This run uses the ASAP7 PDK with modified .lib files. The gates' delay, capacitance and power values were changed, so the results differ from those of the original ASAP7. The other PDK files (.lef, .gds, wire RC) are unchanged.

===== config.mk =====
export PLATFORM = asap7
export DESIGN_NAME = wbm_rr_arbiter
export DESIGN_NICKNAME = d
export VERILOG_FILES = /design/src/rtl/wbm_rr_arbiter.sv
export SDC_FILE = /design/constraint.sdc
export NUM_CORES = 1
export LEC_CHECK = 0
export ABC_AREA = 1
export ABC_CLOCK_PERIOD_IN_PS = 270
export BUFFER_PORTS_ARGS = -buffer_cell BUFx2_ASAP7_75t_R
export CAP_MARGIN = 5
export CORE_MARGIN = 1.5
export CORE_UTILIZATION = 49
export CORNER = TC
export DETAILED_ROUTE_END_ITERATION = 8
export GPL_ROUTABILITY_DRIVEN = 0
export PLACE_DENSITY = 0.89
export RECOVER_POWER = 100
export SLEW_MARGIN = 20
export SYNTH_ARGS = -nofsm -noshare
export SYNTH_HDL_FRONTEND = slang
export SYNTH_SLANG_ARGS = --single-unit
export TC_NLDM_LIB_FILES = /design/modified/asap7sc7p5t_AO_RVT_TT_nldm_211120.lib /design/modified/asap7sc7p5t_INVBUF_RVT_TT_nldm_220122.lib /design/modified/asap7sc7p5t_OA_RVT_TT_nldm_211120.lib /design/modified/asap7sc7p5t_SIMPLE_RVT_TT_nldm_211120.lib /design/modified/asap7sc7p5t_SEQ_RVT_TT_nldm_220123.lib

===== constraint.sdc =====
# times in ps, capacitances in fF
create_clock -name wb_clk_i -period 270 [get_ports wb_clk_i]
set_input_delay 13.5 -clock wb_clk_i [delete_from_list [all_inputs] [get_ports wb_clk_i]]
set_output_delay 13.5 -clock wb_clk_i [all_outputs]
set_load 1 [all_outputs]

===== src/rtl/wbm_rr_arbiter.sv =====
// ---------------------------------------------------------------------------
// wbm_rr_arbiter
//
// Round-robin arbiter that shares one 16-bit Wishbone slave port between
// NUM_MASTERS masters. Requests are latched into a pending vector. While
// idle, the arbiter grants the first pending master after the one served
// last. A watchdog aborts any slave cycle that gets no ack/err within
// TIMEOUT cycles and returns err to the waiting master.
//
// Ports:
//   wb_clk_i, wb_rst_ni      clock, synchronous active-low reset
//   wbm_cyc_i/stb_i/we_i     per-master control, one bit per master
//   wbm_sel_i                per-master byte selects, 2 bits per master
//   wbm_adr_i/dat_i          per-master address / write data, 16 bits each
//   wbm_dat_o                slave read data, broadcast to all masters
//   wbm_ack_o/err_o          per-master response, only the granted bit moves
//   wbm_mask                 1 = master may post new requests
//   wbs_*                    single Wishbone slave port
//   wbm_id                   index of the granted master
//   arb_busy                 high while a slave cycle is in progress
//   timeout_cnt, timeout_id  watchdog abort count (saturating) and last victim
// ---------------------------------------------------------------------------
module wbm_rr_arbiter #(
    parameter int NUM_MASTERS = 4,
    parameter int ID_BITS     = 2,
    parameter int TIMEOUT     = 1024
) (
    input  logic                        wb_clk_i,
    input  logic                        wb_rst_ni,
    input  logic [NUM_MASTERS-1:0]      wbm_cyc_i,
    input  logic [NUM_MASTERS-1:0]      wbm_stb_i,
    input  logic [NUM_MASTERS-1:0]      wbm_we_i,
    input  logic [2*NUM_MASTERS-1:0]    wbm_sel_i,
    input  logic [16*NUM_MASTERS-1:0]   wbm_adr_i,
    input  logic [16*NUM_MASTERS-1:0]   wbm_dat_i,
    output logic [15:0]                 wbm_dat_o,
    output logic [NUM_MASTERS-1:0]      wbm_ack_o,
    output logic [NUM_MASTERS-1:0]      wbm_err_o,
    input  logic [NUM_MASTERS-1:0]      wbm_mask,
    output logic                        wbs_cyc_o,
    output logic                        wbs_stb_o,
    output logic                        wbs_we_o,
    output logic [1:0]                  wbs_sel_o,
    output logic [15:0]                 wbs_adr_o,
    output logic [15:0]                 wbs_dat_o,
    input  logic [15:0]                 wbs_dat_i,
    input  logic                        wbs_ack_i,
    input  logic                        wbs_err_i,
    output logic [ID_BITS-1:0]          wbm_id,
    output logic                        arb_busy,
    output logic [7:0]                  timeout_cnt,
    output logic [ID_BITS-1:0]          timeout_id
);

    typedef enum logic {
        IDLE   = 1'b0,
        ACTIVE = 1'b1
    } state_t;

    state_t                 state;
    state_t                 state_n;
    logic [NUM_MASTERS-1:0] pending;
    logic [NUM_MASTERS-1:0] pending_n;
    logic [ID_BITS-1:0]     last;
    logic [15:0]            wdog;
    logic [ID_BITS-1:0]     grant;
    logic                   grant_vld;
    logic                   resp;
    logic                   wdog_hit;
    logic                   abort;
    logic                   done;

    assign resp     = wbs_ack_i | wbs_err_i;
    assign wdog_hit = (wdog == 16'(TIMEOUT - 1));
    // A slave response in the limit cycle takes precedence over the abort.
    assign abort    = (state == ACTIVE) && wdog_hit && !resp;
    assign done     = (state == ACTIVE) && (resp || wdog_hit);

    assign wbs_cyc_o = (state == ACTIVE);
    assign wbs_stb_o = wbs_cyc_o;
    assign arb_busy  = (state == ACTIVE);
    assign wbm_dat_o = wbs_dat_i;

    // Round-robin search in two passes: the lowest pending index above the
    // last-served master, otherwise the lowest pending index at or below it.
    always_comb begin
        grant     = '0;
        grant_vld = 1'b0;
        for (int m = 0; m < NUM_MASTERS; m++) begin
            if (!grant_vld && pending[m] && (ID_BITS'(m) > last)) begin
                grant     = ID_BITS'(m);
                grant_vld = 1'b1;
            end
        end
        for (int m = 0; m < NUM_MASTERS; m++) begin
            if (!grant_vld && pending[m] && (ID_BITS'(m) <= last)) begin
                grant     = ID_BITS'(m);
                grant_vld = 1'b1;
            end
        end
    end

    // The completing master's clear overrides its own same-cycle set, so a
    // still-held stb is not re-latched; other masters' sets are kept.
    always_comb begin
        pending_n = pending | (wbm_cyc_i & wbm_stb_i & wbm_mask);
        if (done) begin
            for (int m = 0; m < NUM_MASTERS; m++) begin
                if (wbm_id == ID_BITS'(m)) begin
                    pending_n[m] = 1'b0;
                end
            end
        end
    end

    always_comb begin
        state_n = state;
        case (state)
            IDLE:    if (grant_vld) state_n = ACTIVE;
            ACTIVE:  if (done)      state_n = IDLE;
            default: state_n = IDLE;
        endcase
    end

    always_ff @(posedge wb_clk_i) begin
        if (!wb_rst_ni) begin
            state <= IDLE;
        end else begin
            state <= state_n;
        end
    end

    always_ff @(posedge wb_clk_i) begin
        if (!wb_rst_ni) begin
            pending     <= '0;
            last        <= ID_BITS'(NUM_MASTERS - 1);
            wbm_id      <= '0;
            wdog        <= '0;
            timeout_cnt <= '0;
            timeout_id  <= '0;
        end else begin
            pending <= pending_n;
            if ((state == IDLE) && grant_vld) begin
                wbm_id <= grant;
                wdog   <= '0;
            end else if ((state == ACTIVE) && !done) begin
                wdog <= wdog + 16'd1;
            end
            if (done) begin
                last <= wbm_id;
            end
            if (abort) begin
                timeout_id <= wbm_id;
                if (timeout_cnt != 8'hFF) begin
                    timeout_cnt <= timeout_cnt + 8'd1;
                end
            end
        end
    end

    // Slave-side mux and response routing, both indexed by the granted id.
    // Responses are only forwarded in ACTIVE, so a stray ack in IDLE is dropped.
    always_comb begin
        wbs_we_o  = 1'b0;
        wbs_sel_o = '0;
        wbs_adr_o = '0;
        wbs_dat_o = '0;
        wbm_ack_o = '0;
        wbm_err_o = '0;
        for (int m = 0; m < NUM_MASTERS; m++) begin
            if (wbm_id == ID_BITS'(m)) begin
                wbs_we_o     = wbm_we_i[m];
                wbs_sel_o    = wbm_sel_i[2*m +: 2];
                wbs_adr_o    = wbm_adr_i[16*m +: 16];
                wbs_dat_o    = wbm_dat_i[16*m +: 16];
                wbm_ack_o[m] = (state == ACTIVE) && wbs_ack_i;
                wbm_err_o[m] = (state == ACTIVE) && (wbs_err_i || abort);
            end
        end
    end

endmodule


===== asap7_excerpts/config.mk =====
# Some lines of asap7/config.mk
# A value set with ?= is a default, which the design's own settings replace.
export DONT_USE_CELLS          = *x1p*_ASAP7* *xp*_ASAP7*
export DONT_USE_CELLS          += SDF* ICG*
export MIN_ROUTING_LAYER       ?= M2
export MIN_CLK_ROUTING_LAYER   ?= M4
export MAX_ROUTING_LAYER       ?= M7

===== asap7_excerpts/tech.lef =====
# Some lines of asap7/lef/asap7_tech_1x_201209.lef
LAYER M1
  TYPE ROUTING ;
  DIRECTION VERTICAL ;
  PITCH 0.036 ;
  WIDTH 0.018 ;
END M1
LAYER M2
  TYPE ROUTING ;
  DIRECTION HORIZONTAL ;
  WIDTH 0.018 ;
  PITCH 0.045 0.036 ;
END M2
LAYER M3
  TYPE ROUTING ;
  DIRECTION VERTICAL ;
  PITCH 0.036 ;
  WIDTH 0.018 ;
END M3
LAYER M4
  TYPE ROUTING ;
  DIRECTION HORIZONTAL ;
  PITCH 0.048 ;
  WIDTH 0.024 ;
END M4
LAYER M5
  TYPE ROUTING ;
  DIRECTION VERTICAL ;
  PITCH 0.048 ;
  WIDTH 0.024 ;
END M5
LAYER M6
  TYPE ROUTING ;
  DIRECTION HORIZONTAL ;
  PITCH 0.064 ;
  WIDTH 0.032 ;
END M6
LAYER M7
  TYPE ROUTING ;
  DIRECTION VERTICAL ;
  PITCH 0.064 ;
  WIDTH 0.032 ;
  TYPE ROUTING ;
  DIRECTION VERTICAL ;
END M7
# Some lines of asap7/lef/asap7sc7p5t_28_R_1x_220121a.lef
SITE asap7sc7p5t
  CLASS CORE ;
  SIZE 0.054 BY 0.270 ;
END asap7sc7p5t

===== asap7_excerpts/setRC.tcl =====
# Some lines of asap7/setRC.tcl
# kohm/um and fF/um, for estimates until the routed wires are extracted.
set_layer_rc -layer M2 -resistance 4.62311E-02 -capacitance 1.84542E-01
set_layer_rc -layer M3 -resistance 3.63251E-02 -capacitance 1.53955E-01
set_layer_rc -layer M4 -resistance 2.03083E-02 -capacitance 1.89434E-01
set_layer_rc -layer M5 -resistance 1.93005E-02 -capacitance 1.71593E-01
set_layer_rc -layer M6 -resistance 1.18619E-02 -capacitance 1.76146E-01
set_layer_rc -layer M7 -resistance 1.25311E-02 -capacitance 1.47030E-01
set_wire_rc -signal -resistance 3.23151E-02 -capacitance 1.73323E-01
set_wire_rc -clock -resistance 5.13971E-02 -capacitance 1.44549E-01

===== asap7_excerpts/modified/cells.lib =====
/* Modified .lib (not the original ASAP7 values) */
/* An excerpt, not the whole library; the values are the modified ones that the flow read. Cells:
   for some kinds of gate, the type with the most instances after synthesis of run 1. It also covers
   part of the worst setup path after layout of run 1. Some of that path's arcs have their delay
   table, with only the index points near the path's slews and loads. Of an arc's conditions, only
   those that set its delay on the path are kept. The other tables are samples, cut to their first
   index points. All files have the units and conditions of the first. Everything else is left out.
   */
/* /design/modified/asap7sc7p5t_AO_RVT_TT_nldm_211120.lib (modified) */
library (asap7sc7p5t_AO_RVT_TT_nldm_211120) {
  delay_model : table_lookup;
  capacitive_load_unit (1,ff);
  leakage_power_unit : "1pW";
  time_unit : "1ps";
  voltage_unit : "1V";
  nom_voltage : 0.7;
  lu_table_template (delay_template_7x7_x1) {
    variable_1 : input_net_transition;
    variable_2 : total_output_net_capacitance;
  }
  power_lut_template (power_template_7x7_x1) {
    variable_1 : input_transition_time;
    variable_2 : total_output_net_capacitance;
  }
  cell (AO21x1_ASAP7_75t_R) {
    area : 0.08748;
    leakage_power () {
      value : 80.0798;
    }
    pin (Y) {
      direction : output;
      function : "(A1 * A2) + (B)";
      max_capacitance : 46.08;
      timing () {
        related_pin : "A1";
        timing_sense : positive_unate;
        timing_type : combinational;
        cell_rise (delay_template_7x7_x1) {
          index_1 ("5, 10");
          index_2 ("0.72, 1.44, 2.88");
          values ( \
            "12.6214, 15.0986, 19.6001", \
            "13.46, 15.9361, 20.4334" \
          );
        }
      }
      internal_power () {
        related_pin : "B";
        when : "(!A1 * !A2)";
        rise_power (power_template_7x7_x1) {
          index_1 ("5, 10");
          index_2 ("0.72, 1.44");
          values ( \
            "0.136447, 0.14192", \
            "0.130831, 0.135995" \
          );
        }
      }
    }
    pin (A1) {
      direction : input;
      capacitance : 0.572706;
      rise_capacitance : 0.572706;
      fall_capacitance : 0.563903;
    }
    pin (A2) {
      direction : input;
      capacitance : 0.587121;
      rise_capacitance : 0.587121;
      fall_capacitance : 0.586698;
    }
    pin (B) {
      direction : input;
      capacitance : 0.587859;
      rise_capacitance : 0.581445;
      fall_capacitance : 0.587859;
    }
  }
}
/* /design/modified/asap7sc7p5t_INVBUF_RVT_TT_nldm_220122.lib (modified) */
library (asap7sc7p5t_INVBUF_RVT_TT_nldm_211120) {
  lu_table_template (delay_template_7x7_x1) {
    variable_1 : input_net_transition;
    variable_2 : total_output_net_capacitance;
  }
  cell (BUFx2_ASAP7_75t_R) {
    area : 0.0729;
    leakage_power () {
      value : 57.2989;
    }
    pin (Y) {
      direction : output;
      function : "A";
      max_capacitance : 92.16;
      timing () {
        related_pin : "A";
        timing_sense : positive_unate;
        timing_type : combinational;
        cell_rise (delay_template_7x7_x1) {
          index_1 ("5, 10, 20");
          index_2 ("1.44, 2.88");
          values ( \
            "14.5682, 17.4205", \
            "16.0975, 18.8898", \
            "18.8765, 21.6878" \
          );
        }
      }
    }
    pin (A) {
      direction : input;
      capacitance : 0.625106;
      rise_capacitance : 0.625106;
      fall_capacitance : 0.625049;
    }
  }
  cell (INVx1_ASAP7_75t_R) {
    area : 0.04374;
    leakage_power () {
      value : 41.4386;
    }
    pin (Y) {
      direction : output;
      function : "!A";
      max_capacitance : 46.08;
      timing () {
        related_pin : "A";
        timing_sense : negative_unate;
        timing_type : combinational;
        cell_fall (delay_template_7x7_x1) {
          index_1 ("10, 20");
          index_2 ("1.44, 2.88, 5.76");
          values ( \
            "9.24524, 13.5015, 21.9758", \
            "12.1706, 16.7455, 25.2043" \
          );
        }
      }
    }
    pin (A) {
      direction : input;
      capacitance : 0.8617;
      rise_capacitance : 0.8617;
      fall_capacitance : 0.861309;
    }
  }
}
/* /design/modified/asap7sc7p5t_OA_RVT_TT_nldm_211120.lib (modified) */
library (asap7sc7p5t_OA_RVT_TT_nldm_211120) {
  lu_table_template (delay_template_7x7_x1) {
    variable_1 : input_net_transition;
    variable_2 : total_output_net_capacitance;
  }
  power_lut_template (power_template_7x7_x1) {
    variable_1 : input_transition_time;
    variable_2 : total_output_net_capacitance;
  }
  cell (OA22x2_ASAP7_75t_R) {
    area : 0.1458;
    leakage_power () {
      value : 104.958;
    }
    pin (Y) {
      direction : output;
      function : "(A1 * B1) + (A1 * B2) + (A2 * B1) + (A2 * B2)";
      max_capacitance : 92.16;
      internal_power () {
        related_pin : "B2";
        when : "(!A1 * A2 * !B1)";
        rise_power (power_template_7x7_x1) {
          index_1 ("5, 10");
          index_2 ("1.44, 2.88");
          values ( \
            "0.247477, 0.259519", \
            "0.242513, 0.254101" \
          );
        }
      }
    }
    pin (A1) {
      direction : input;
      capacitance : 0.656682;
      rise_capacitance : 0.648692;
      fall_capacitance : 0.656682;
    }
    pin (A2) {
      direction : input;
      capacitance : 0.703036;
      rise_capacitance : 0.703036;
      fall_capacitance : 0.702332;
    }
    pin (B1) {
      direction : input;
      capacitance : 0.600182;
      rise_capacitance : 0.600086;
      fall_capacitance : 0.600182;
    }
    pin (B2) {
      direction : input;
      capacitance : 0.665591;
      rise_capacitance : 0.665591;
      fall_capacitance : 0.657433;
    }
  }
  cell (OAI21x1_ASAP7_75t_R) {
    area : 0.11664;
    pin (Y) {
      direction : output;
      function : "(!A1 * !A2) + (!B)";
      max_capacitance : 46.08;
      timing () {
        related_pin : "B";
        timing_sense : negative_unate;
        timing_type : combinational;
        when : "(!A1 * A2)";
        cell_rise (delay_template_7x7_x1) {
          index_1 ("10, 20, 40");
          index_2 ("1.44, 2.88, 5.76");
          values ( \
            "5.90424, 7.77037, 11.5046", \
            "7.85696, 10.1685, 13.9135", \
            "10.5855, 13.7693, 18.6095" \
          );
        }
      }
    }
    pin (A1) {
      direction : input;
      capacitance : 1.33488;
      rise_capacitance : 1.33488;
      fall_capacitance : 1.31646;
    }
    pin (A2) {
      direction : input;
      capacitance : 1.143;
      rise_capacitance : 1.143;
      fall_capacitance : 1.14291;
    }
    pin (B) {
      direction : input;
      capacitance : 1.50083;
      rise_capacitance : 1.49826;
      fall_capacitance : 1.50083;
    }
  }
}
/* /design/modified/asap7sc7p5t_SIMPLE_RVT_TT_nldm_211120.lib (modified) */
library (asap7sc7p5t_SIMPLE_RVT_TT_nldm_211120) {
  lu_table_template (delay_template_7x7_x1) {
    variable_1 : input_net_transition;
    variable_2 : total_output_net_capacitance;
  }
  cell (AND2x2_ASAP7_75t_R) {
    area : 0.08748;
    leakage_power () {
      value : 89.8716;
    }
    pin (Y) {
      direction : output;
      function : "(A * B)";
      max_capacitance : 92.16;
      timing () {
        related_pin : "B";
        timing_sense : positive_unate;
        timing_type : combinational;
        cell_rise (delay_template_7x7_x1) {
          index_1 ("10, 20, 40, 80");
          index_2 ("1.44, 2.88");
          values ( \
            "13.4669, 15.7743", \
            "15.4177, 17.7081", \
            "18.6788, 21.0252", \
            "22.9922, 25.3642" \
          );
        }
      }
    }
    pin (A) {
      direction : input;
      capacitance : 0.468826;
      rise_capacitance : 0.468826;
      fall_capacitance : 0.456;
    }
    pin (B) {
      direction : input;
      capacitance : 0.510532;
      rise_capacitance : 0.510244;
      fall_capacitance : 0.510532;
    }
  }
  cell (AND3x4_ASAP7_75t_R) {
    area : 0.20412;
    pin (Y) {
      direction : output;
      function : "(A * B * C)";
      max_capacitance : 184.32;
      timing () {
        related_pin : "A";
        timing_sense : positive_unate;
        timing_type : combinational;
        cell_rise (delay_template_7x7_x1) {
          index_1 ("5, 10, 20");
          index_2 ("2.88, 5.76");
          values ( \
            "16.1904, 18.8955", \
            "17.1494, 19.7528", \
            "19.0004, 21.6911" \
          );
        }
      }
    }
    pin (A) {
      direction : input;
      capacitance : 0.965064;
      rise_capacitance : 0.96369;
      fall_capacitance : 0.965064;
    }
    pin (B) {
      direction : input;
      capacitance : 0.924258;
      rise_capacitance : 0.924258;
      fall_capacitance : 0.888881;
    }
    pin (C) {
      direction : input;
      capacitance : 0.955247;
      rise_capacitance : 0.955247;
      fall_capacitance : 0.918843;
    }
  }
  cell (NAND2x1_ASAP7_75t_R) {
    area : 0.08748;
    leakage_power () {
      value : 39.2313;
    }
    pin (Y) {
      direction : output;
      function : "(!A) + (!B)";
      max_capacitance : 46.08;
      timing () {
        related_pin : "A";
        timing_sense : negative_unate;
        timing_type : combinational;
        cell_rise (delay_template_7x7_x1) {
          index_1 ("5, 10, 20");
          index_2 ("0.72, 1.44");
          values ( \
            "6.01872, 7.73795", \
            "7.01365, 8.78932", \
            "9.13541, 10.8776" \
          );
        }
      }
    }
    pin (A) {
      direction : input;
      capacitance : 1.22783;
      rise_capacitance : 1.22783;
      fall_capacitance : 1.18292;
    }
    pin (B) {
      direction : input;
      capacitance : 1.22801;
      rise_capacitance : 1.22617;
      fall_capacitance : 1.22801;
    }
  }
  cell (NOR2x1_ASAP7_75t_R) {
    area : 0.08748;
    leakage_power () {
      value : 68.9328;
    }
    pin (Y) {
      direction : output;
      function : "(!A * !B)";
      max_capacitance : 46.08;
      timing () {
        related_pin : "A";
        timing_sense : negative_unate;
        timing_type : combinational;
        cell_rise (delay_template_7x7_x1) {
          index_1 ("5, 10, 20");
          index_2 ("0.72, 1.44, 2.88");
          values ( \
            "8.45149, 11.0064, 16.0395", \
            "9.82071, 12.3957, 17.455", \
            "11.9946, 14.86, 19.9464" \
          );
        }
      }
    }
    pin (A) {
      direction : input;
      capacitance : 0.911238;
      rise_capacitance : 0.877006;
      fall_capacitance : 0.911238;
    }
    pin (B) {
      direction : input;
      capacitance : 0.925634;
      rise_capacitance : 0.925634;
      fall_capacitance : 0.923386;
    }
  }
  cell (OR3x1_ASAP7_75t_R) {
    area : 0.08748;
    leakage_power () {
      value : 70.1384;
    }
    pin (Y) {
      direction : output;
      function : "(A) + (B) + (C)";
      max_capacitance : 46.08;
    }
    pin (A) {
      direction : input;
      capacitance : 0.68615;
      rise_capacitance : 0.68615;
      fall_capacitance : 0.683718;
    }
    pin (B) {
      direction : input;
      capacitance : 0.641552;
      rise_capacitance : 0.628422;
      fall_capacitance : 0.641552;
    }
    pin (C) {
      direction : input;
      capacitance : 0.641884;
      rise_capacitance : 0.627529;
      fall_capacitance : 0.641884;
    }
  }
  cell (OR3x4_ASAP7_75t_R) {
    area : 0.13122;
    pin (Y) {
      direction : output;
      function : "(A) + (B) + (C)";
      max_capacitance : 184.32;
      timing () {
        related_pin : "B";
        timing_sense : positive_unate;
        timing_type : combinational;
        cell_fall (delay_template_7x7_x1) {
          index_1 ("5, 10, 20, 40");
          index_2 ("11.52, 23.04");
          values ( \
            "36.3757, 43.7901", \
            "37.1131, 44.5391", \
            "38.557, 45.9517", \
            "41.4179, 48.8526" \
          );
        }
      }
    }
    pin (A) {
      direction : input;
      capacitance : 0.685659;
      rise_capacitance : 0.685659;
      fall_capacitance : 0.684125;
    }
    pin (B) {
      direction : input;
      capacitance : 0.638988;
      rise_capacitance : 0.62537;
      fall_capacitance : 0.638988;
    }
    pin (C) {
      direction : input;
      capacitance : 0.671958;
      rise_capacitance : 0.657374;
      fall_capacitance : 0.671958;
    }
  }
  cell (XOR2x2_ASAP7_75t_R) {
    area : 0.16038;
    leakage_power () {
      value : 201.008;
    }
    pin (Y) {
      direction : output;
      function : "(A * !B) + (!A * B)";
      max_capacitance : 92.16;
      timing () {
        related_pin : "A";
        timing_sense : positive_unate;
        timing_type : combinational;
        when : "!B";
        cell_rise (delay_template_7x7_x1) {
          index_1 ("5, 10, 20");
          index_2 ("1.44, 2.88, 5.76");
          values ( \
            "14.3343, 16.7654, 20.9318", \
            "15.085, 17.5144, 21.6807", \
            "16.4769, 18.8949, 23.0467" \
          );
        }
      }
    }
    pin (A) {
      direction : input;
      capacitance : 0.985296;
      rise_capacitance : 0.897887;
      fall_capacitance : 0.985296;
    }
    pin (B) {
      direction : input;
      capacitance : 1.04007;
      rise_capacitance : 1.04007;
      fall_capacitance : 1.03184;
    }
  }
}
/* /design/modified/asap7sc7p5t_SEQ_RVT_TT_nldm_220123.lib (modified) */
library (asap7sc7p5t_SEQ_RVT_TT_nldm_220123) {
  lu_table_template (delay_template_7x7) {
    variable_1 : input_net_transition;
    variable_2 : total_output_net_capacitance;
  }
  power_lut_template (passive_power_template_7x1) {
    variable_1 : input_transition_time;
  }
  cell (DFFHQNx1_ASAP7_75t_R) {
    area : 0.2916;
    leakage_power () {
      value : 158.519;
    }
    pin (QN) {
      direction : output;
      function : "IQN";
      max_capacitance : 46.08;
      timing () {
        related_pin : "CLK";
        timing_sense : non_unate;
        timing_type : rising_edge;
        cell_rise (delay_template_7x7) {
          index_1 ("20, 40, 80");
          index_2 ("2.88, 5.76, 11.52");
          values ( \
            "48.5149, 58.4951, 76.221", \
            "52.5715, 62.5484, 80.2845", \
            "58.1461, 68.1264, 85.8585" \
          );
        }
      }
    }
    pin (CLK) {
      direction : input;
      capacitance : 0.655136;
      rise_capacitance : 0.654764;
      fall_capacitance : 0.655136;
      internal_power () {
        when : "(!D * !QN)";
        fall_power (passive_power_template_7x1) {
          index_1 ("5, 10, 20");
          values ( \
            "0.585314, 0.581813, 0.575796" \
          );
        }
      }
    }
    pin (D) {
      direction : input;
      capacitance : 0.771174;
      rise_capacitance : 0.771174;
      fall_capacitance : 0.766874;
    }
    ff (IQN,IQNN) {
      clocked_on : "CLK";
      next_state : "!D";
    }
  }
}

(results with the modified .lib)
# Cells and area after synthesis of run 1, for the excerpt's cell types
# synth_cells_by_type
cell	count	total_area_um2
AO21x1	44	3.849
BUFx2	39	2.843
DFFHQNx1	35	10.206
OA22x2	32	4.666
INVx1	31	1.356
NAND2x1	22	1.925
OAI21x1	20	2.333
AND2x2	20	1.750
NOR2x1	17	1.487
OR3x1	16	1.400
XOR2x2	12	1.925
AND3x4	1	0.204
types not in the excerpt (28)	116	15.090
all cells	405	49.033

# Cell delays on the worst setup path of the routed design of run 1
# With extracted wires. A load is pins plus wire; the timer also models wire resistance, so a delay can differ from the table's value at that load.
# layout_launch
kind	flip-flop to output port
launch_clk_at_ps	49.2
# layout_arcs
cell	arc	edge_in_out	input_wire_delay_ps	in_slew_ps	load_fF	arc_delay_ps	out_arrival_ps
DFFHQNx1	CLK -> QN	rise -> rise	0.0	39.5	5.54	61.4	110.6
AND2x2	B -> Y	rise -> rise	0.6	45.7	1.27	19.0	130.1
AND3x4	A -> Y	rise -> rise	0.2	7.7	3.65	17.2	147.5
INVx1	A -> Y	rise -> fall	0.6	10.9	2.21	11.7	159.8
OR3x4	B -> Y	fall -> fall	0.2	16.4	21.73	43.2	203.2
OAI21x1	B -> Y	fall -> rise	2.6	36.3	2.76	12.6	218.5
AND2x2	B -> Y	rise -> rise	0.3	20.4	0.73	14.3	233.2
BUFx2	A -> Y	rise -> rise	0.1	6.1	1.42	14.8	248.0
# layout_path_end
arrival_time_ps	248.2
t_required_ps	256.5
slack_ps	8.3

(results with the modified .lib)
==> metrics.csv, run 1 <==
metric;value;unit
status;completed;
synth-to-layout area growth;32.8;%
CTS Buf Count;5;
Nets;767;
Unique masters post-synth;40;
I/O pin count;246;
Syn Area/Cell;0.121;um2
cell family with most CP delay;simple AND/OR/NAND/NOR gates;
vias post-DR;4804;
Max Cap Viol;0;
Pre-Repair DR Iteration Count;4;
Die Height;13.0;um
Hold Crit Class;input port to flop;
via/cell ratio;7.19;
Tmin final;262;ps
Fill cells;532;
PortBufs;213;
leakage power;33.6;nW
FF+latch count, synth;35;
Mapped Cells;405;
Critical Path Start;wdog[10];
setup slack, reg-to-reg;31;ps
multi-input logic area;33.6;um2
area occupied by registers;10.2;um2
fmax;3820;MHz
antenna-violating nets left;0;
relative slew slack;0.634;
DP HPWL;1.34;mm
GRT overflow;0;
Crit Path Category;flop to output pin;
root buffer cell;BUFx2;
Area contributors post-synth;DFFHQNx1 (21%), OA22x2 (9.5%), AO22x1 (9.4%);
maximum vdd drop;3.51;mV
GR Util All Layers;0.107;
FF-to-FF Start;wdog[0];
proportion of layout cells with a drive suffix above 1;0.559;
Clock Latency Late Sink;49;ps
Fin. Hold Viols;0;
Reg2Reg Depth;8;
Routed M3 length;669;um
DRT iter0 DRCs;96;
CTS tree;built;
ordered cell list for the critical path;AND2x2 -> AND3x4 -> INVx1 -> OR3x4 -> OAI21x1 -> AND2x2 -> BUFx2;
Worst path most repeated cell;AND2x2;
CP Capture Type;output pin;
clk buf depth;2;
HP Start;wb_rst_ni;
H-tree levels;2;
Post-synth ARST share;0;
Final period util;0.969;
YS warnings;1;
sequential area share after synthesis;0.208;
slowest CP cell;DFFHQNx1;
die area;169;um2
r2r endpoint;wdog[3];
Post-Synthesis Net Count;577;
per-cell routed wire length;2.40;um
vias in the first global route;4455;
top cell type's share of synthesized area;0.208;
worst-margin pin slew;117;ps
largest area contributor in the netlist;DFFHQNx1;
crit path DAT;248;ps
WL M4;274;um
Synth Flop Type;DFFHQNx1;
Core ar.;97.1;um2
final slew viol count;0;
Worst Hold Margin;3.66;ps
initial core utilization;0.505;
Worst Path Buf+Inv;2;
Clock Sinks;35;
Slowest Stage Delay on Critical Path;61;ps
Hold EP;last[1];
diode count;0;
largest net degree at the start of global routing;39;
Critical Path RT;257;ps
final wirelength;1.60;mm
Final Skew;5.88;ps
DRC viols;0;
CP Max Fanout;20;
total negative slack;0;ps
cell depth of the worst hold path;3;
Syn Std Cell Area;49.0;um2
Startpoint Class;flop;
row cnt;36;
top-count cell post-synth;AO21x1;
first-pass GRT wire length;2.33;mm
M2 wire length;479;um
RSZ-0062 raised after global routing;no;
Worst-path clk slew;40;ps
PD cells;9460;nW/um2
die width;13.0;um
top cells by count, synth;AO21x1 (44), BUFx2 (39), AO22x1 (35), DFFHQNx1 (35), OA22x2 (32);
final setup fails;0;
[kinds of logic after synthesis]
kind of cell	after synthesis	synth area share
xor gates and xnor gates	15	0.0491
DFF	35	0.208
and+or+nand+nor	115	0.242
buffers and inverters	79	0.109
AOI/OAI and AO/OA	161	0.392
[worst reg2reg max path: stages (launching register included)]
cell and delay, ps:
DFFHQNx1 66, NOR3x2 28, NAND3x1 21, OAI21x1 9
BUFx2 49, INVx8 24, NAND2x1 9, NAND2x1 7
AND3x2 17
[how the worst max path moves through the flow]
stage                              end  slack, ps  cells after the start
final                     wbm_err_o[2]          8                      7
after floorplan                wdog[3]         86                      8
after global placement    wbm_err_o[0]         53                      7
after global routing      wbm_err_o[2]          2                      7
after CTS                 wbm_err_o[2]          2                      7
after detailed placement  wbm_err_o[2]         49                      7
[stage by stage]
stage                util  cells  instance area [um2]  worst slack [ps]  power (W)
floorplan               -    405                 49.0              86.3   0.000403
CTS                 0.670    667                 65.1              1.51   0.000615
finish              0.670    668                 65.1              8.28   0.000616
global placement    0.657    654                 63.8              53.3   0.000499
detailed placement  0.657    654                 63.8              49.3   0.000502
global route        0.670    668                 65.1              1.58   0.000634
[timing repair]
| action | CTS | global route |
|---|---|---|
| resized for setup | 2 | 1 |
| pin swaps | 0 | 0 |
| setup buffers | 0 | 1 |
| endpoints found under the hold margin | 9 | 0 |
| hold buffers | 5 | 0 |
| setup endpoints to repair | 4 | 5 |
[registers in the layout, summed over array words and instances (netlist names)]
name	count
timeout_id	2
wbm_id	2
last	2
timeout_cnt	8
pending	4
arb_busy	1
wdog	16
[routing by layer]
layer  part of all wire  vias to the layer above  GRT usage
M5                 0.11                        2     0.0512
M4                 0.17                      181     0.0515
M6              0.00062                        0   0.000373
M7                    0                        -          0
M3                 0.42                      451      0.205
M1                    -                     1805          -
M2                 0.30                     2365      0.220
[layout make-up]
class,instances,area share
multi-input cells,291,0.516
repair buffers,227,0.256
flip-flops and latches,35,0.157
well taps,72,0.0323
inverters,35,0.0258
clock buffers,7,0.0128
clock inverters,1,0.000896
[placed cells by master (no fill, tap or decap), types with 4 or more instances in the layout]
master      n
AND2x2     20
AND3x1     12
AO21x1     44
AO22x1     35
AOI21x1    15
BUFx2     226
BUFx3       6
DFFHQNx1   34
INVx1      32
NAND2x1    22
NAND3x1     7
NOR2x1     16
NOR2x2      7
OA211x2     4
OA21x2      4
OA22x2     32
OAI21x1    20
OR3x1      16
XOR2x2     12
[power breakdown]
part / leakage, nW / internal [W] / total [W] / switching, W
Clock: 0.486 / 0.0000488 / 0.000118 / 0.0000695
Combinational: 27.8 / 0.000192 / 0.000328 / 0.000137
Sequential: 5.34 / 0.000162 / 0.000169 / 0.00000734
Total: 33.6 / 0.000402 / 0.000616 / 0.000213
Power figures use the tool's default switching activity.
==> run 2: changes to the inputs <==
- ABC_AREA: 1 -> unset
(results with the modified .lib)
==> run 2 against run 1 <==
- synthesized area shrank 1.4%
- synthesized cell count grew 13%
- via count grew 1.0%
- cell area shrank 1.3%
- routed wire length shrank 6.9%
- cell count grew 7.8%
- clock skew shrank 1.1 ps
- non-clock buffer count grew 1
- utilization shrank 0.13 points
- sequential power shrank 2%
- count of clock-buffer cells in the layout grew 1
- worst hold slack lost 1.8 ps
==> metrics.csv, run 2 <==
metric;value;unit;change
dpl cell area;62.9;um2;-1.3%
synth-to-layout area growth;33.0;%;
slowest CP cell;BUFx2;;
CTS Buf Count;5;;unchanged
Synth Flop Type;DFFHQNx1;;
final slew viol count;0;;unchanged
largest area contributor in the netlist;DFFHQNx1;;
DR top layer;M6;;
vias post-DR;4854;;+1.0%
Routed M3 length;637;um;-4.8%
final std cells w/o fill;720;;+7.8%
Syn Std Cell Area;48.3;um2;-1.4%
PortBufs;213;;unchanged
H-tree levels;2;;unchanged
Unique masters post-synth;30;;-25%
Final Skew;4.79;ps;-1.09 ps
DRC viols;0;;unchanged
YS warnings;1;;unchanged
per-cell routed wire length;2.07;um;-14%
cell depth of the worst hold path;4;;+1
Total Power;0.000574;W;-6.9%
leakage power;34.8;nW;+3.5%
CP Max Fanout;39;;+95%
clk buf depth;2;;unchanged
CP Capture Type;output pin;;
RSZ-0062 raised after global routing;no;;
post-route cell area;64.3;um2;-1.3%
fmax;3900;MHz;+2.0%
diode count;0;;unchanged
via/cell ratio;6.74;;-6.3%
first-pass GRT wire length;2.23;mm;-4.4%
M2 wire length;483;um;+0.84%
proportion of layout cells with a drive suffix above 1;0.650;;+0.0910
relative slew slack;0.599;;-0.0348
area occupied by registers;10.2;um2;-0.14%
FF+latch count, synth;35;;unchanged
Syn Area/Cell;0.105;um2;-13%
initial core utilization;0.503;;-0.00177
Post-Synthesis Net Count;631;;+9.4%
Area contributors post-synth;DFFHQNx1 (21%), AND2x2 (15%), AO21x1 (14%);;
status;completed;;
Clock Sinks;35;;unchanged
multi-input logic area;33.4;um2;-0.48%
crit path DAT;243;ps;-5 ps
placed cells;703;;+7.5%
Biggest register;wdog;;
ordered cell list for the critical path;INVx2 -> BUFx2 -> AO21x1 -> OR2x2 -> OA21x2 -> BUFx2;;
FF-to-FF Start;wdog[0];;
maximum vdd drop;3.22;mV;-8.5%
Final period util;0.951;;-0.0188
row cnt;36;;unchanged
top cell type's share of synthesized area;0.211;;+0.00301
die area;167;um2;-1.1%
largest net degree at the start of global routing;78;;+100%
cell family with most CP delay;buffers and inverters;;
Tmin final;257;ps;-5.07 ps
I/O pin count;246;;unchanged
Worst Path Buf+Inv;3;;+1
setup ws final;13.3;ps;+5.07 ps
Crit path depth;6;;-1
DRT iter0 DRCs;87;;-9.4%
Reg2Reg Depth;5;;-3
Core ar.;96.1;um2;-1.1%
Nets;819;;+6.8%
GRT overflow;0;;unchanged
Startpoint Class;flop;;
Hold Crit Class;input port to flop;;
Critical Path RT;257;ps;about the same
top-count cell post-synth;AND2x2;;
vias in the first global route;4470;;+0.34%
sequential area share after synthesis;0.211;;+0.00301
Mapped Cells;459;;+13%
final wirelength;1.49;mm;-6.9%
commonest non-fill, non-tap cell in the layout;BUFx2;;
Critical Path Start;wbm_id[1];;
Worst path most repeated cell;BUFx2;;
Post-Place Worst Slack;76.5;ps;+27.2 ps
root buffer cell;BUFx2;;
setup slack, reg-to-reg;69;ps;+38 ps
final setup fails;0;;unchanged
Worst-path clk slew;35;ps;-5 ps
top cells by count, synth;AND2x2 (83), AO21x1 (78), BUFx2 (45);;
worst-margin pin slew;128;ps;+11.1 ps
CTS tree;built;;
WL M4;263;um;-4.0%
Worst Setup EP;wbs_dat_o[14];;
max reg flops;16;;unchanged
r2r endpoint;wdog[12];;
most frequent cells in the layout;BUFx2 (231), AND2x2 (83), AO21x1 (78);;
DP HPWL;1.25;mm;-6.7%
biggest regs;wdog (16), timeout_cnt (8), pending (4);;
Slowest Stage Delay on Critical Path;56;ps;-6 ps
Post-synth ARST share;0;;unchanged
Max Cap Viol;0;;unchanged
Fin. Hold Viols;0;;unchanged
Crit Path Category;flop to output pin;;
GR Util All Layers;0.102;;-0.00509
total negative slack;0;ps;unchanged
Pre-Repair DR Iteration Count;3;;-1
die width;12.9;um;-0.55%
antenna-violating nets left;0;;unchanged
Fill cells;520;;-2.3%
Clock Latency Late Sink;47;ps;-2 ps
PD cells;8930;nW/um2;-5.6%
Die Height;12.9;um;-0.55%
[run 2: changes by cell type after synthesis, sizes merged, moves of 8 or more]
| cell | before | now |
|---|---|---|
| AND2 | 22 | 83 |
| AO21 | 44 | 78 |
| XOR2 | 12 | 4 |
| OAI21 | 20 | 11 |
| OA21 | 4 | 39 |
| NOR2 | 23 | 3 |
| AO22 | 35 | 0 |
| OA211 | 4 | 12 |
| AOI21 | 15 | 3 |
| OA22 | 32 | 0 |
| OR2 | 1 | 41 |
| INV | 35 | 23 |
| AND3 | 15 | 24 |
[run 2: per-stage QoR]
stage	util	hold WS, ps
3_5_place_dp	0.655	27.0
4_1_cts	0.670	1.46
6_report	0.669	1.83
2_1_floorplan	-	21.3
3_3_place_gp	0.655	27.0
5_1_grt	0.669	0.541
[run 2: cell type report]
| class | instances | share of cell area |
|---|---|---|
| clock buffers | 8 | 0.0118 |
| inverters | 23 | 0.0159 |
| multi-input cells | 354 | 0.520 |
| flip-flops and latches | 35 | 0.159 |
| well taps | 72 | 0.0327 |
| repair buffers | 228 | 0.261 |
[run 2: worst min-delay path by stage]
stage,start,to,slack (ps)
6_report,wbs_ack_i,arb_busy,2
5_1_grt,wbs_err_i,arb_busy,0.5
4_1_cts,wbs_err_i,arb_busy,1
3_5_place_dp,wbs_dat_i[11],wbm_dat_o[11],27
3_3_place_gp,wbs_dat_i[11],wbm_dat_o[11],27
2_1_floorplan,wb_rst_ni,timeout_cnt[7],21
[run 2: cell families after synthesis]
kind of cell / after synthesis / synth area share
XOR/XNOR: 6 / 0.0205
AND/OR/NAND/NOR: 203 / 0.379
buffers and inverters: 70 / 0.0971
AO/OA/AOI/OAI: 145 / 0.292
flip-flops: 35 / 0.211
[run 2: metal layers]
metal  global-route usage  vias to the layer above
M7                      0                        -
M1                      -                     1914
M4                 0.0496                      126
M3                  0.193                      404
M6                0.00187                        0
M2                  0.217                     2400
M5                 0.0421                       10
[run 2: worst min-delay path, stage by stage]
cell     delay, ps
BUFx2           14
OR3x2           14
AOI21x1          7
OA21x2          15
[run 2: report_power, final]
part	internal (W)	total, W	switching [W]
registers	0.000161	0.000165	0.00000418
logic	0.000194	0.000306	0.000112
clock network	0.0000399	0.000103	0.0000630
[run 2: repair_timing]
item	CTS	global route
hold endpoints to repair	11	0
hold buffers	9	0
setup buffers	0	0
resized for setup	0	0
==> run 3: changes to the inputs <==
- ABC_AREA: unset -> 1
- ABC_CLOCK_PERIOD_IN_PS: 270 -> 210
- CORE_UTILIZATION: 49 -> 41
- PLACE_DENSITY: 0.89 -> unset
- PLACE_DENSITY_LB_ADDON: unset -> 0.05
- clock period: 270 -> 210 ps (I/O delays scaled with it)
(results with the modified .lib)
==> run 3 against run 2 <==
- via count decreased by 0.41%
- first-iteration DRC count shrank 44%
- the flow now finishes with violations (hold timing, setup timing)
- global-route usage decreased by 0.88 points
- sequential share of layout area down 0.85 points
- die area rose by 16%
- sequential cell count is the same
- worst setup slack got worse by 37 ps
- utilization fell by 9.2 points
- non-clock buffer count up 22
- combinational power increased by 45%
- sequential power is 32% higher
- critical endpoint is now wbs_adr_o[11]
- cell count down 2.9%
==> metrics.csv, run 3 (synthesis results as in run 1) <==
metric;value;unit;change
RSZ-0062 raised after global routing;yes;;
Pre-Repair DR Iteration Count;3;;unchanged
initial core utilization;0.416;;-0.0870
HP Start;wb_rst_ni;;
Clock Latency Late Sink;49;ps;about the same
I/O pin count;246;;unchanged
Final Skew;3.69;ps;-1.10 ps
post-route cell area;68.0;um2;+5.8%
vias in the first global route;4666;;+4.4%
leakage power;36.4;nW;+4.5%
Crit Path Category;flop to output pin;;
Post-Place Worst Slack;17.6;ps;-58.8 ps
setup slack, reg-to-reg;8;ps;-61 ps
proportion of layout cells with a drive suffix above 1;0.582;;-0.0681
via/cell ratio;6.92;;+2.6%
vias post-DR;4834;;-0.41%
commonest non-fill, non-tap cell in the layout;BUFx2;;
Critical Path RT;200;ps;-57 ps
biggest regs;wdog (16), timeout_cnt (8), pending (4);;
Hold Crit Class;input port to flop;;
H-tree levels;2;;unchanged
Nets;790;;-3.5%
CTS Buf Count;5;;unchanged
cell depth of the worst hold path;3;;-1
Critical Path Start;wbm_id[0];;
PortBufs;213;;unchanged
largest net degree at the start of global routing;38;;-51%
CP Capture Type;output pin;;
Worst Hold Margin;-0.126;ps;-1.96 ps
antenna-violating nets left;0;;unchanged
Final period util;1.11;;
die area;194;um2;+16%
Worst-path clk slew;23;ps;-12 ps
fmax;4280;MHz;
final wirelength;1.61;mm;+7.6%
GRT overflow;0;;unchanged
row cnt;40;;+11%
worst-margin pin slew;63.8;ps;-64.6 ps
most frequent cells in the layout;BUFx2 (217), AO21x1 (44), AO22x1 (34), DFFHQNx1 (34), OA22x2 (32);;
max reg flops;16;;unchanged
placed cells;676;;-3.8%
setup ws final;-23.6;ps;-37.0 ps
DRT iter0 DRCs;49;;-44%
relative slew slack;0.801;;+0.202
per-cell routed wire length;2.30;um;+11%
Max Cap Viol;0;;unchanged
Fin. Hold Viols;1;;+1
final std cells w/o fill;699;;-2.9%
r2r endpoint;timeout_cnt[1];;
Reg2Reg Depth;7;;+2
maximum vdd drop;5.30;mV;+65%
status;finished with violations;;
synth-to-layout area growth;38.7;%;
failing checks;hold timing, setup timing;;
PD cells;11700;nW/um2;+31%
die width;13.9;um;+7.8%
Clock Sinks;35;;unchanged
post-layout util;0.577;;-0.0917
CTS tree;built;;
diode count;0;;unchanged
Hold EP;last[0];;
FF-to-FF Start;wdog[1];;
dpl cell area;65.4;um2;+4.0%
Die Height;13.9;um;+7.8%
root buffer cell;BUFx4;;
CP Max Fanout;16;;-59%
DRC viols;0;;unchanged
GR Util All Layers;0.0936;;-0.00876
first-pass GRT wire length;2.37;mm;+6.3%
clk buf depth;2;;unchanged
Core ar.;118;um2;+23%
final setup fails;40;;+40
Total Power;0.000798;W;+39%
DP HPWL;1.31;mm;+4.7%
crit path DAT;223;ps;-20 ps
final slew viol count;0;;unchanged
Tmin final;234;ps;
Biggest register;wdog;;
Startpoint Class;flop;;
## run 3: metal layers
layer	wire, um	share of wire	global-route usage	vias up
M7	0	0	0	-
M6	0	0	0.000317	0
M5	193	0.12	0.0572	2
M4	232	0.14	0.0687	191
M3	661	0.41	0.165	389
M2	516	0.32	0.175	2401
M1	-	-	-	1851
## run 3: critical path, cell delays in order, from the launching register on
cell      delay, ps
DFFHQNx2         60
AND2x2           31
BUFx3            29
AO21x1           19
OA22x2           16
BUFx2            16
## run 3: report_power, final
group	internal, W	leakage, nW	switching [W]	total [W]
clock network	0.0000549	0.392	0.0000812	0.000136
registers	0.000209	5.34	0.00000922	0.000218
logic	0.000264	30.6	0.000179	0.000443
total	0.000528	36.4	0.000270	0.000798
## run 3: worst max-delay path by stage
stage                     to  cells past startpoint
3_3_place_gp    wbm_err_o[2]                      6
6_report       wbs_adr_o[11]                      5
3_5_place_dp    wbm_err_o[2]                      6
2_1_floorplan        wdog[3]                      8
5_1_grt        wbs_adr_o[14]                      6
4_1_cts        wbs_adr_o[11]                      5
## run 3: layout make-up
type,count,area (um2)
multi-input combinational,291,33.7
tap,80,2.33
sequential,35,10.2
clock buffer,7,0.714
clock inverter,1,0.0583
timing repair buffer,250,19.3
fill,700,49.8
inverter,35,1.72
## run 3: per-stage QoR
step	hold slack [ps]	setup TNS [ps]
floorplan	30.2	0
global placement	21.0	0
detailed placement	21.0	0
CTS	1.29	-573
global route	-0.550	-1022
finish	-0.126	-696
## run 3: timing repair
action                                  CTS  global route
hold buffers                              5             0
endpoints found under the setup margin   40            40
setup buffers                             4             2
gates cloned                              0             4
endpoints found under the hold margin     9             0
gates resized for setup                  10            15
pin swaps                                 3             4
